[src/rtl/lcd_text_buffer.sv]
// lcd_text_buffer: character buffer for a ROWS x COLS text display.
// A display controller reads one character per cycle through a registered,
// read-first port. Writers can update the buffer in two ways: a random-access
// port (we/waddr/din) or a cursor port (put_*) that appends characters and
// handles newline. A clear request, and every reset, fills the whole buffer
// with spaces. The fill takes DEPTH cycles, and busy is high while it runs.
// Ports:
//   clk, rst           clock, synchronous active-high reset
//   lcd_index/lcd_char display read address / registered read data
//   we, waddr, din     random-access write (out-of-range addresses ignored)
//   put_valid/put_char/put_ready  cursor write handshake
//   clear, busy        clear-screen request / fill in progress
//   cursor             current cursor address
module lcd_text_buffer #(
  parameter int unsigned ROWS = 2,
  parameter int unsigned COLS = 16,
  parameter int unsigned CW   = 8,
  localparam int unsigned DEPTH = ROWS * COLS,
  localparam int unsigned AW    = (DEPTH > 1) ? $clog2(DEPTH) : 1
) (
  input  logic          clk,
  input  logic          rst,
  input  logic [AW-1:0] lcd_index,
  output logic [CW-1:0] lcd_char,
  input  logic          we,
  input  logic [AW-1:0] waddr,
  input  logic [CW-1:0] din,
  input  logic          put_valid,
  input  logic [CW-1:0] put_char,
  output logic          put_ready,
  input  logic          clear,
  output logic          busy,
  output logic [AW-1:0] cursor
);

  localparam int unsigned CLW      = (COLS > 1) ? $clog2(COLS) : 1;
  localparam logic [AW:0]    DEPTH_X  = (AW+1)'(DEPTH);
  localparam logic [AW-1:0]  LAST     = AW'(DEPTH - 1);
  localparam logic [CLW-1:0] COL_LAST = CLW'(COLS - 1);
  localparam logic [CW-1:0]  SPACE    = CW'(8'h20);
  localparam logic [CW-1:0]  NL       = CW'(8'h0A);

  typedef enum logic {IDLE, CLEAR} state_t;

  state_t         state;
  logic [AW-1:0]  fill;
  logic [AW-1:0]  cur_addr;
  logic [CLW-1:0] col;       // column of cur_addr, kept to avoid a divider
  logic [CW-1:0]  mem [DEPTH];

  logic           put_fire;
  logic           rd_in_range;
  logic           mem_we;
  logic [AW-1:0]  mem_addr;
  logic [CW-1:0]  mem_din;
  logic [AW-1:0]  cur_inc;
  logic [AW-1:0]  cur_nl;
  logic [CLW-1:0] col_inc;
  logic [AW:0]    nl_sum;

  assign busy        = (state == CLEAR);
  assign cursor      = cur_addr;
  // clear and random writes both take priority over the cursor port
  assign put_ready   = (state == IDLE) && !we && !clear;
  assign put_fire    = put_valid && put_ready;
  assign rd_in_range = (AW+1)'(lcd_index) < DEPTH_X;

  // Next cursor positions for a plain character and for a newline
  always_comb begin
    cur_inc = (cur_addr == LAST) ? '0 : cur_addr + 1'b1;
    col_inc = (col == COL_LAST) ? '0 : col + 1'b1;
    nl_sum  = (AW+1)'(cur_addr) + (AW+1)'(COLS) - (AW+1)'(col);
    cur_nl  = (nl_sum >= DEPTH_X) ? '0 : nl_sum[AW-1:0];
  end

  // Single write port arbitration: fill, then random write, then put
  always_comb begin
    mem_we   = 1'b0;
    mem_addr = '0;
    mem_din  = '0;
    if (!rst) begin
      if (state == CLEAR) begin
        mem_we   = 1'b1;
        mem_addr = fill;
        mem_din  = SPACE;
      end else if (!clear) begin
        if (we) begin
          mem_we   = (AW+1)'(waddr) < DEPTH_X;
          mem_addr = waddr;
          mem_din  = din;
        end else if (put_fire && (put_char != NL)) begin
          mem_we   = 1'b1;
          mem_addr = cur_addr;
          mem_din  = put_char;
        end
      end
    end
  end

  // Storage has no reset; the post-reset fill initialises it
  always_ff @(posedge clk) begin
    if (mem_we) begin
      mem[mem_addr] <= mem_din;
    end
  end

  // Control state, cursor and registered read port
  always_ff @(posedge clk) begin
    if (rst) begin
      state    <= CLEAR;
      fill     <= '0;
      cur_addr <= '0;
      col      <= '0;
      lcd_char <= SPACE;
    end else begin
      lcd_char <= rd_in_range ? mem[lcd_index] : SPACE;
      case (state)
        IDLE: begin
          if (clear) begin
            state <= CLEAR;
            fill  <= '0;
          end else if (put_fire) begin
            if (put_char == NL) begin
              cur_addr <= cur_nl;
              col      <= '0;
            end else begin
              cur_addr <= cur_inc;
              col      <= col_inc;
            end
          end
        end
        CLEAR: begin
          if (fill == LAST) begin
            state    <= IDLE;
            cur_addr <= '0;
            col      <= '0;
          end else begin
            fill <= fill + 1'b1;
          end
        end
        default: state <= IDLE;
      endcase
    end
  end

endmodule

[config.mk]
export PLATFORM = asap7
export DESIGN_NAME = lcd_text_buffer
export DESIGN_NICKNAME = d
export VERILOG_FILES = /design/src/rtl/lcd_text_buffer.sv
export SDC_FILE = /design/constraint.sdc
export NUM_CORES = 1
export LEC_CHECK = 0
export ABC_AREA = 1
export BUFFER_PORTS_ARGS = -buffer_cell BUFx2_ASAP7_75t_R
export CORE_MARGIN = 1
export CORE_UTILIZATION = 55
export CORNER = WC
export DETAILED_ROUTE_END_ITERATION = 8
export PLACE_DENSITY = 0.74
export SLEW_MARGIN = 5
export SYNTH_ARGS = -nofsm -noshare
export SYNTH_HDL_FRONTEND = slang
export SYNTH_SLANG_ARGS = --single-unit
[constraint.sdc]
# times in ps, capacitances in fF
create_clock -name clk -period 580 [get_ports clk]
set_input_delay 87 -clock clk [delete_from_list [all_inputs] [get_ports clk]]
set_output_delay 87 -clock clk [all_outputs]
set_load 5 [all_outputs]
==> results.yml, run 1 <==
status:
  outcome: "finished, violations left"
  violations: "setup timing"
logic_synthesis:
  synthesis.nets: 1912
  async_reset_ff_share_pct: 0
  ys_warn_count: 1
  ys_seq_elements: 279
  synth_ff_type: "DFFHQNx1"
  netlist_area_sq_um: 234.6
  synth.avg_cell_area_sq_um: 0.1249
  synthCells: 1878
  synth_cell_types: 36
  yosysSeqAreaShare_pct: 34.68
min_path:
  hold_path_class: "input port to register"
detailed_routing:
  drc: 0
  viasPerCell: 7.920
  drt-initial-drc-count: 278
  postRouteAntennaNets: 0
  first_pass_iters: 4
  vias: 16540
  post_drt_wl_per_cell_um: 2.467
  postRouteWirelength_um: 5152
place:
  port_buffers: 45
  dpl.hpwl_um: 3443
  post-place-ws_ps: -13.81
  gp_congestion: 0.5737
power:
  ir_drop_v: 0.001454
  power_leakage_nw: 3181
  pwr_density_cell_nw_per_um2: 3675
  p_int_w: 0.0006955
  swShare_pct: 24.69
  clock_power_share_pct: 39.3
  p_comb_share_pct: 11.2
  seqPwrFrac_pct: 49.5
  finalPower_w: 0.0009277
  switchingPower_w: 0.0002290
timing:
  finalSetupViolCount: 5
  min_period_ps: 582.8
  relSlewSlack_pct: 15.50
  final-hold-violation-count: 0
  fin_crit_sh_pct: 100.5
  skew_ps: 12.39
  fmax_mhz: 1716
  slew_viol_final: 0
  worstMarginPinSlew_ps: 270.4
  grt_setup_unrepaired: "yes"
  final.setup.worst_slack_ps: -2.805
floorplanning:
  fp.dieW_um: 22.65
  die-area_sq_um: 513.2
  fp-row-count: 76
  core_sq_um: 422.2
  die_h_um: 22.65
  start_util_pct: 55.57
  num_io_pins: 46
worst_setup_path:
  startpoint_type: "register"
  worstPathArrival_ps: 711
  cp_top_family: "simple AND/OR/NAND/NOR gates"
  cpMaxStageDelayCell: "NAND2x1"
  cp_max_fo: 9
  cp-end-kind: "register"
  critPathBufInv: 2
  critical_path_required_ps: 709
  cp_common_cell: "OAI21x1"
  path_cells: "BUFx6f -> AND3x1 -> INVx2 -> OAI21x1 -> NOR3x1 -> NAND2x1 -> OAI21x1"
  critPathMaxStageDelay_ps: 102
  crit_type: "register to register"
layout:
  nNetsFinal: 1951
  fillers: 2184
  diodes: 0
  final_common_cell: "OAI21x1"
  areaGrowthSynthToFinish_pct: 7.594
  multiInputGateArea_sq_um: 130.0
  drive_above_1_share_pct: 20.14
  final_cell_mix: "OAI21x1, INVx1, DFFHQNx1"
  seqCellArea_sq_um: 81.36
job:
  drv_cap: 0
clock_tree:
  clk_pin_slew_ps: 24
  cts_buffer_depth: 3
  cts_max_level: 2
  cts_tree: "done"
  cts_buffers: 36
  clk_latency_ps: 147
  numClockSinks: 279
  cts-root-buf: "BUFx4"
grt:
  grt_pass1_vias: 14710
  grt_overflow: 0
  grt_max_degree: 74
  track_usage_pct: 12.25
  grt_pass1_wl_um: 7953
flip-flops by register name (all words and copies together) (netlist names):
register,count
lcd_char,8
mem,256
fill,5
cursor,5
busy,1
col,4
synth_stat cells, types with 2 or more instances:
library cell	n	share of area [%]
NAND2x2	2	0.12
BUFx2	101	3.1
OA21x2	104	4.5
DFFHQNx1	279	35
AOI211x1	25	1.9
OAI21x1	537	27
OR3x1	5	0.19
AND2x2	22	0.82
NOR2x2	11	0.68
BUFx3	31	1.2
NOR3x1	2	0.14
AO21x1	150	5.6
NOR2x1	96	3.6
NAND3x1	57	3.9
AO32x1	7	0.35
OA211x2	4	0.20
AOI21x1	37	1.8
INVx1	314	5.9
INVx2	6	0.15
AND3x1	8	0.30
NAND2x1	50	1.9
NAND3x2	8	0.99
BUFx4f	2	0.099
XNOR2x2	5	0.34
FAx1	3	0.26
INVx3	2	0.062
cell families after synthesis:
kind of cell	after synthesis	synth area share [%]
buf+inv	460	10.74
simple gates	264	12.73
compound gates	867	41.25
xor+xnor	5	0.3418
fa+ha+maj	3	0.2610
flops	279	34.68
power groups by stage:
stage          combinational, W  sequential, W  clock, W
6_report               0.000104       0.000459  0.000365
5_1_grt                0.000108       0.000459  0.000381
4_1_cts                0.000102       0.000459  0.000365
3_5_place_dp           0.000101       0.000474         0
3_3_place_gp           0.000101       0.000474         0
2_1_floorplan         0.0000835       0.000474         0
tightest hold or removal path: cells and delay by family:
kind | cells | cell delay, ps
buffers and inverters | 2 | 36
AOI/OAI and AO/OA | 2 | 66
metrics by stage:
| step | util, % | area (sq um) | std cells | hold slack, ps | setup TNS, ps |
|---|---|---|---|---|---|
| 2_1_floorplan | - | 234.6 | 1878 | 87.87 | 0 |
| 5_1_grt | 59.79 | 252.4 | 2088 | 14.00 | -458.7 |
| 4_1_cts | 58.94 | 248.9 | 2075 | 1.136 | -147.2 |
| 6_report | 59.79 | 252.4 | 2088 | 22.35 | -5.003 |
| 3_5_place_dp | 56.95 | 240.4 | 2018 | 89.72 | -413.5 |
| 3_3_place_gp | 56.95 | 240.4 | 2018 | 88.98 | -89.56 |
layer usage:
metal  up-vias  wire [um]  GRT usage [%]
M1        6243          -              -
M7           -          0              0
M3         982       2575          25.28
M5           3        114          2.404
M2        9202       1876          29.23
M6           2          0              0
M4         105        585          2.597
path summary, 6_finish.rpt:
kind	cells past startpoint	from	slack (ps)	endpoint
worst max-delay path	7	busy$_SDFF_PP1_	-3	mem[2][2]$_DFFE_PP_
worst min-delay path	4	clear	22	fill[4]$_SDFFE_PP0P_
worst max register to register	7	busy$_SDFF_PP1_	-3	mem[2][2]$_DFFE_PP_
worst min register to register	3	mem[2][4]$_DFFE_PP_	89	mem[2][4]$_DFFE_PP_
area by class of cell:
| type | count | share of cell area (%) |
|---|---|---|
| clock buffers | 55 | 3.223 |
| flip-flops and latches | 279 | 32.23 |
| repair buffers | 138 | 5.452 |
| multi-input cells | 1139 | 51.48 |
| well taps | 152 | 1.756 |
| clock inverters | 2 | 0.05776 |
| inverters | 323 | 5.805 |
repair_timing:
| action | in CTS | in global routing |
|---|---|---|
| hold buffers | 0 | 1 |
| cloned | 0 | 2 |
| gates resized for setup | 1 | 38 |
| setup buffers | 0 | 10 |
| endpoints found under the setup margin | 13 | 188 |
| endpoints found under the hold margin | 0 | 4 |
| pin swaps | 0 | 4 |
(Power assumes the default switching activity.)
==> run 2, diff against run 1 <==
Settings changed: SETUP_SLACK_MARGIN from default to 10.0.
==> run 2 against run 1 <==
  * The run now ends clean
  * Clock-buffer cell count grew 7
  * Sequential power is essentially flat
  * Global-route usage shrank 0.11 points
  * Critical path depth is the same
  * First-iteration DRC count grew 26%
  * Via count shrank 0.21%
  * Clock power grew 6.0%
  * Flip-flop and latch count is the same
  * Critical path type unchanged
  * Critical endpoint is now mem[26][4]$_DFFE_PP_
==> results.yml, run 2 (synthesis results as in run 1) <==
worst_setup_path:
  cp-end-kind: "register"
  worstPathArrival_ps: 691
  startpoint_type: "register"
  critical_path.endpoint: "mem[26][4]$_DFFE_PP_"
  critical_path_required_ps: 710
  r2r_slack_ps: 19
  worstReg2RegStart: "busy$_SDFF_PP1_"
  crit_type: "register to register"
  reg2reg_depth: 7
  crit_start: "busy$_SDFF_PP1_"
  cp_max_fo: 9
  worstReg2RegEnd: "mem[26][4]$_DFFE_PP_"
layout:
  largest_reg_flops: 256
  top_regs: "mem x256, lcd_char x8"
  final_cell_mix: "OAI21x1, INVx1, DFFHQNx1"
  nNetsFinal: 1956
  top_register: "mem"
  areaGrowthSynthToFinish_pct: 8.290
  drive_above_1_share_pct: 21.09
  diodes: 0
  final_common_cell: "OAI21x1"
  finalNonFillerCells: 2101
power:
  power_leakage_nw: 3203
  finalPower_w: 0.0009518
  ir_drop_v: 0.001792
  pwr_density_cell_nw_per_um2: 3746
floorplanning:
  die_h_um: 22.65
  fp.dieW_um: 22.65
  core_sq_um: 422.2
  start_util_pct: 55.57
  fp-row-count: 76
  die-area_sq_um: 513.2
  num_io_pins: 46
job:
  drv_cap: 0
detailed_routing:
  viasPerCell: 7.854
  wl_m3_um: 2525
  wl_m4_um: 595
  postRouteWirelength_um: 5121
  post_drt_wl_per_cell_um: 2.437
  route.layer.m2.wl_um: 1899
  postRouteAntennaNets: 0
  drc: 0
  vias: 16500
  drt-initial-drc-count: 349
  first_pass_iters: 4
place:
  gp_congestion: 0.5973
  place_inst: 2021
  dpl.hpwl_um: 3451
  port_buffers: 45
  post-place-ws_ps: -24.84
clock_tree:
  clk_pin_slew_ps: 23
  clk_latency_ps: 143
  cts-root-buf: "BUFx4"
  cts_tree: "done"
  cts_max_level: 2
  cts_buffer_depth: 3
  numClockSinks: 279
  cts_buffers: 37
timing:
  skew_ps: 9.514
  min_period_ps: 561.0
  final-hold-violation-count: 0
  worstMarginPinSlew_ps: 255.0
  fmax_mhz: 1783
  final.setup.worst_slack_ps: 19.04
  fin_crit_sh_pct: 96.72
  relSlewSlack_pct: 20.33
  finalSetupViolCount: 0
  slew_viol_final: 0
  grt_setup_unrepaired: "yes"
grt:
  track_usage_pct: 12.14
  grt_pass1_vias: 14740
  grt_max_degree: 73
  grt_pass1_wl_um: 7873
  grt_overflow: 0
min_path:
  hold_path_class: "input port to register"
status:
  outcome: "finished clean"
==> run 2: cell type report <==
type / count / area (sq um)
fill: 2221 / 168.1
clock inverter: 4 / 0.3208
clock buffer: 62 / 8.879
tap: 152 / 4.432
multi-input combinational: 1139 / 130.6
sequential: 279 / 81.36
inverter: 323 / 14.67
timing repair buffer: 142 / 13.84
==> run 2: critical path, cell delays in order (launching register included) <==
cell      delay, ps
DFFHQNx1         74
BUFx3            49
AND3x1           79
BUFx2            63
AOI21x1          63
BUFx3            81
NAND3x1          98
OAI21x1          31
==> run 2: what timing repair did <==
action	in CTS	in global routing
hold buffers	1	0
gates resized for setup	1	29
endpoints found under the hold margin	6	0
setup buffers	1	12
endpoints found under the setup margin	167	199
pin swaps	1	5
==> run 2: worst min-delay path by stage <==
| stage | cells past startpoint | startpoint | to |
|---|---|---|---|
| finish | 4 | clear | fill[4]$_SDFFE_PP0P_ |
| global route | 4 | lcd_index[4] | lcd_char[2]$_SDFF_PP0_ |
| CTS | 4 | clear | fill[4]$_SDFFE_PP0P_ |
| detailed placement | 3 | mem[15][7]$_DFFE_PP_ | mem[15][7]$_DFFE_PP_ |
| global placement | 3 | mem[15][2]$_DFFE_PP_ | mem[15][2]$_DFFE_PP_ |
| floorplan | 3 | mem[10][1]$_DFFE_PP_ | mem[10][1]$_DFFE_PP_ |
==> run 2: stage by stage <==
step	instance area, sq um	setup TNS [ps]	hold WS (ps)	utilization [%]
floorplan	234.6	0	87.87	-
global placement	240.6	-409.8	89.06	56.99
detailed placement	240.6	-1573	89.49	56.99
CTS	250.2	-89.31	18.67	59.26
global route	254.1	0	18.94	60.18
finish	254.1	0	29.87	60.18
==> run 2: routing by layer <==
layer  part of all wire (%)  up-vias  global-route usage [%]
M1                        -     6258                       -
M7                        0        -                       0
M4                       12       97                   3.054
M6                    0.020        0                       0
M5                      1.9        4                   1.866
M2                       37     9131                   29.33
M3                       49     1012                   24.74
==> run 2: report_power, final <==
group | leakage (nW) | switching [W] | total, W | internal (W)
registers | 705 | 0.00000233 | 0.000459 | 0.000456
logic | 2330 | 0.0000672 | 0.000105 | 0.0000357
clock network | 165 | 0.000165 | 0.000387 | 0.000222
==> run 3, diff against run 2 <==
Settings changed: CORE_MARGIN 1 to default, MAX_ROUTING_LAYER from default to M5.
==> run 3 against run 2 <==
  * Register-to-register slack better by 5 ps
  * Sequential share of layout area up 0.13 points
  * Sequential power about the same
  * Clock power down 6.5%
  * First-iteration DRC count down 27%
  * Maximum frequency up 0.93%
  * Flip-flop and latch count unchanged
  * Via count down 0.52%
  * Setup slack better by 5.2 ps
  * Largest cell class unchanged
  * Highest routed layer is now M5
==> results.yml, run 3 (synthesis results as in run 1) <==
grt:
  grt_pass1_vias: 14890
  grt_overflow: 0
  track_usage_pct: 15.94
  grt_pass1_wl_um: 7939
  grt_max_degree: 73
timing:
  worstMarginPinSlew_ps: 255.8
  fin_crit_sh_pct: 95.83
  grt_setup_unrepaired: "yes"
  final.setup.worst_slack_ps: 24.19
  relSlewSlack_pct: 20.06
  min_period_ps: 555.8
  finalSetupViolCount: 0
  slew_viol_final: 0
  final-hold-violation-count: 0
  fmax_mhz: 1799
  skew_ps: 11.04
layout:
  final_common_cell: "OAI21x1"
  nNetsFinal: 1959
  areaGrowthSynthToFinish_pct: 7.868
  diodes: 0
  drive_above_1_share_pct: 20.86
  final_cell_mix: "OAI21x1, INVx1, DFFHQNx1"
  finalNonFillerCells: 2098
  top_register: "mem"
  top_regs: "mem x256, lcd_char x8"
  finish.utilization_pct: 59.95
  largest_reg_flops: 256
  fillers: 2226
clock_tree:
  clk_pin_slew_ps: 22
  cts-root-buf: "BUFx4"
  clk_latency_ps: 145
  cts_max_level: 2
  cts_buffer_depth: 3
  cts_buffers: 37
  numClockSinks: 279
  cts_tree: "done"
min_path:
  hold_path_class: "input port to register"
  hold_depth: 4
  holdPathEnd: "fill[4]$_SDFFE_PP0P_"
  hold_start: "clear"
floorplanning:
  fp-row-count: 76
  die_h_um: 22.65
  fp.dieW_um: 22.65
  core_sq_um: 422.2
  start_util_pct: 55.57
  die-area_sq_um: 513.2
  num_io_pins: 46
worst_setup_path:
  worstReg2RegStart: "busy$_SDFF_PP1_"
  worstReg2RegEnd: "mem[31][1]$_DFFE_PP_"
  critPathMaxStageDelay_ps: 75
  r2r_slack_ps: 24
  cp_max_fo: 32
  cp-end-kind: "register"
  cpMaxStageDelayCell: "DFFHQNx1"
  path_cells: "BUFx3 -> INVx8 -> NOR2x2 -> NAND3x1 -> NOR2x2 -> AOI21x1 -> OAI21x1 -> BUFx3 -> NAND2x2 -> BUFx6f -> OAI21x1 -> NAND2x1"
  startpoint_type: "register"
  reg2reg_depth: 12
  worstPathArrival_ps: 678
  crit_type: "register to register"
  critical_path_required_ps: 702
detailed_routing:
  wl_m3_um: 2546
  wl_m4_um: 543
  first_pass_iters: 4
  postRouteWirelength_um: 5107
  vias: 16420
  route.layer.m2.wl_um: 1920
  postRouteAntennaNets: 0
  post_drt_wl_per_cell_um: 2.434
  drt-initial-drc-count: 254
  drc: 0
  viasPerCell: 7.825
power:
  power_leakage_nw: 3188
  pwr_density_cell_nw_per_um2: 3659
  ir_drop_v: 0.001670
place:
  port_buffers: 45
  dpl.hpwl_um: 3477
  place_inst: 2021
  post-place-ws_ps: -20.69
  gp_congestion: 0.6586
job:
  drv_cap: 0
status:
  outcome: "finished clean"
[run 3: changes by cell type in the layout (fill, tap and decap cells not counted), moves of 2 or more]
cell	before	now
BUFx8	36	33
BUFx4f	5	10
NAND3x2	24	22
BUFx6f	36	38
BUFx10	5	1
NAND3x1	41	43
[run 3: critical path, delay by kind of cell, from the launching register on]
kind,cells,cell delay [ps]
buffers and inverters,4,181
AND/OR/NAND/NOR,5,150
AO/OA/AOI/OAI,3,110
flip-flops,1,75
[run 3: stage by stage]
step	total power (W)	hold WS, ps	setup TNS, ps	area (sq um)
floorplan	0.0005577	87.87	0	234.6
global placement	0.0005759	89.07	-344.0	240.6
detailed placement	0.0005765	89.71	-1184	240.6
CTS	0.0009245	19.91	-178.1	249.4
global route	0.0009489	13.61	0	253.1
finish	0.0009261	26.43	0	253.1
[run 3: worst max path at each step]
stage                      startpoint                     end  slack [ps]  depth (start not counted)
2_1_floorplan  cursor[1]$_SDFFE_PP0P_  cursor[2]$_SDFFE_PP0P_          28                         10
3_3_place_gp                    clear    mem[22][2]$_DFFE_PP_          -9                          8
4_1_cts               busy$_SDFF_PP1_     mem[7][5]$_DFFE_PP_          -7                         10
3_5_place_dp                    clear    mem[22][2]$_DFFE_PP_         -21                          8
5_1_grt               busy$_SDFF_PP1_    mem[28][3]$_DFFE_PP_           2                         12
6_report              busy$_SDFF_PP1_    mem[31][1]$_DFFE_PP_          24                         12
[run 3: area by class of cell]
cell class	count	area [sq um]	area share [%]
multi-input cells	1139	130.3	51.49
clock inverters	2	0.1458	0.05761
repair buffers	145	14.00	5.531
inverters	323	14.67	5.796
well taps	152	4.432	1.751
flip-flops and latches	279	81.36	32.15
clock buffers	58	8.165	3.226
[run 3: what timing repair did]
action / CTS / global route
gates cloned: 0 / 0
hold endpoints to repair: 3 / 0
hold buffers: 1 / 0
pin swaps: 1 / 6
endpoints found under the setup margin: 160 / 196
setup buffers: 3 / 13
gates resized for setup: 1 / 25
[run 3: routing by layer]
metal | vias to the layer above | share of wire (%) | track usage [%]
M1 | 6260 | - | -
M2 | 9085 | 38 | 29.54
M3 | 973 | 50 | 25.12
M4 | 99 | 11 | 2.513
M5 | 0 | 1.9 | 2.214
M6 | 0 | 0 | -
M7 | - | 0 | -
[run 3: power by group]
| part | leakage, nW | internal [W] | switching [W] |
|---|---|---|---|
| Sequential | 705 | 0.000456 | 0.00000228 |
| Clock | 148 | 0.000200 | 0.000161 |
| Combinational | 2340 | 0.0000356 | 0.0000671 |
| Total | 3190 | 0.000692 | 0.000231 |
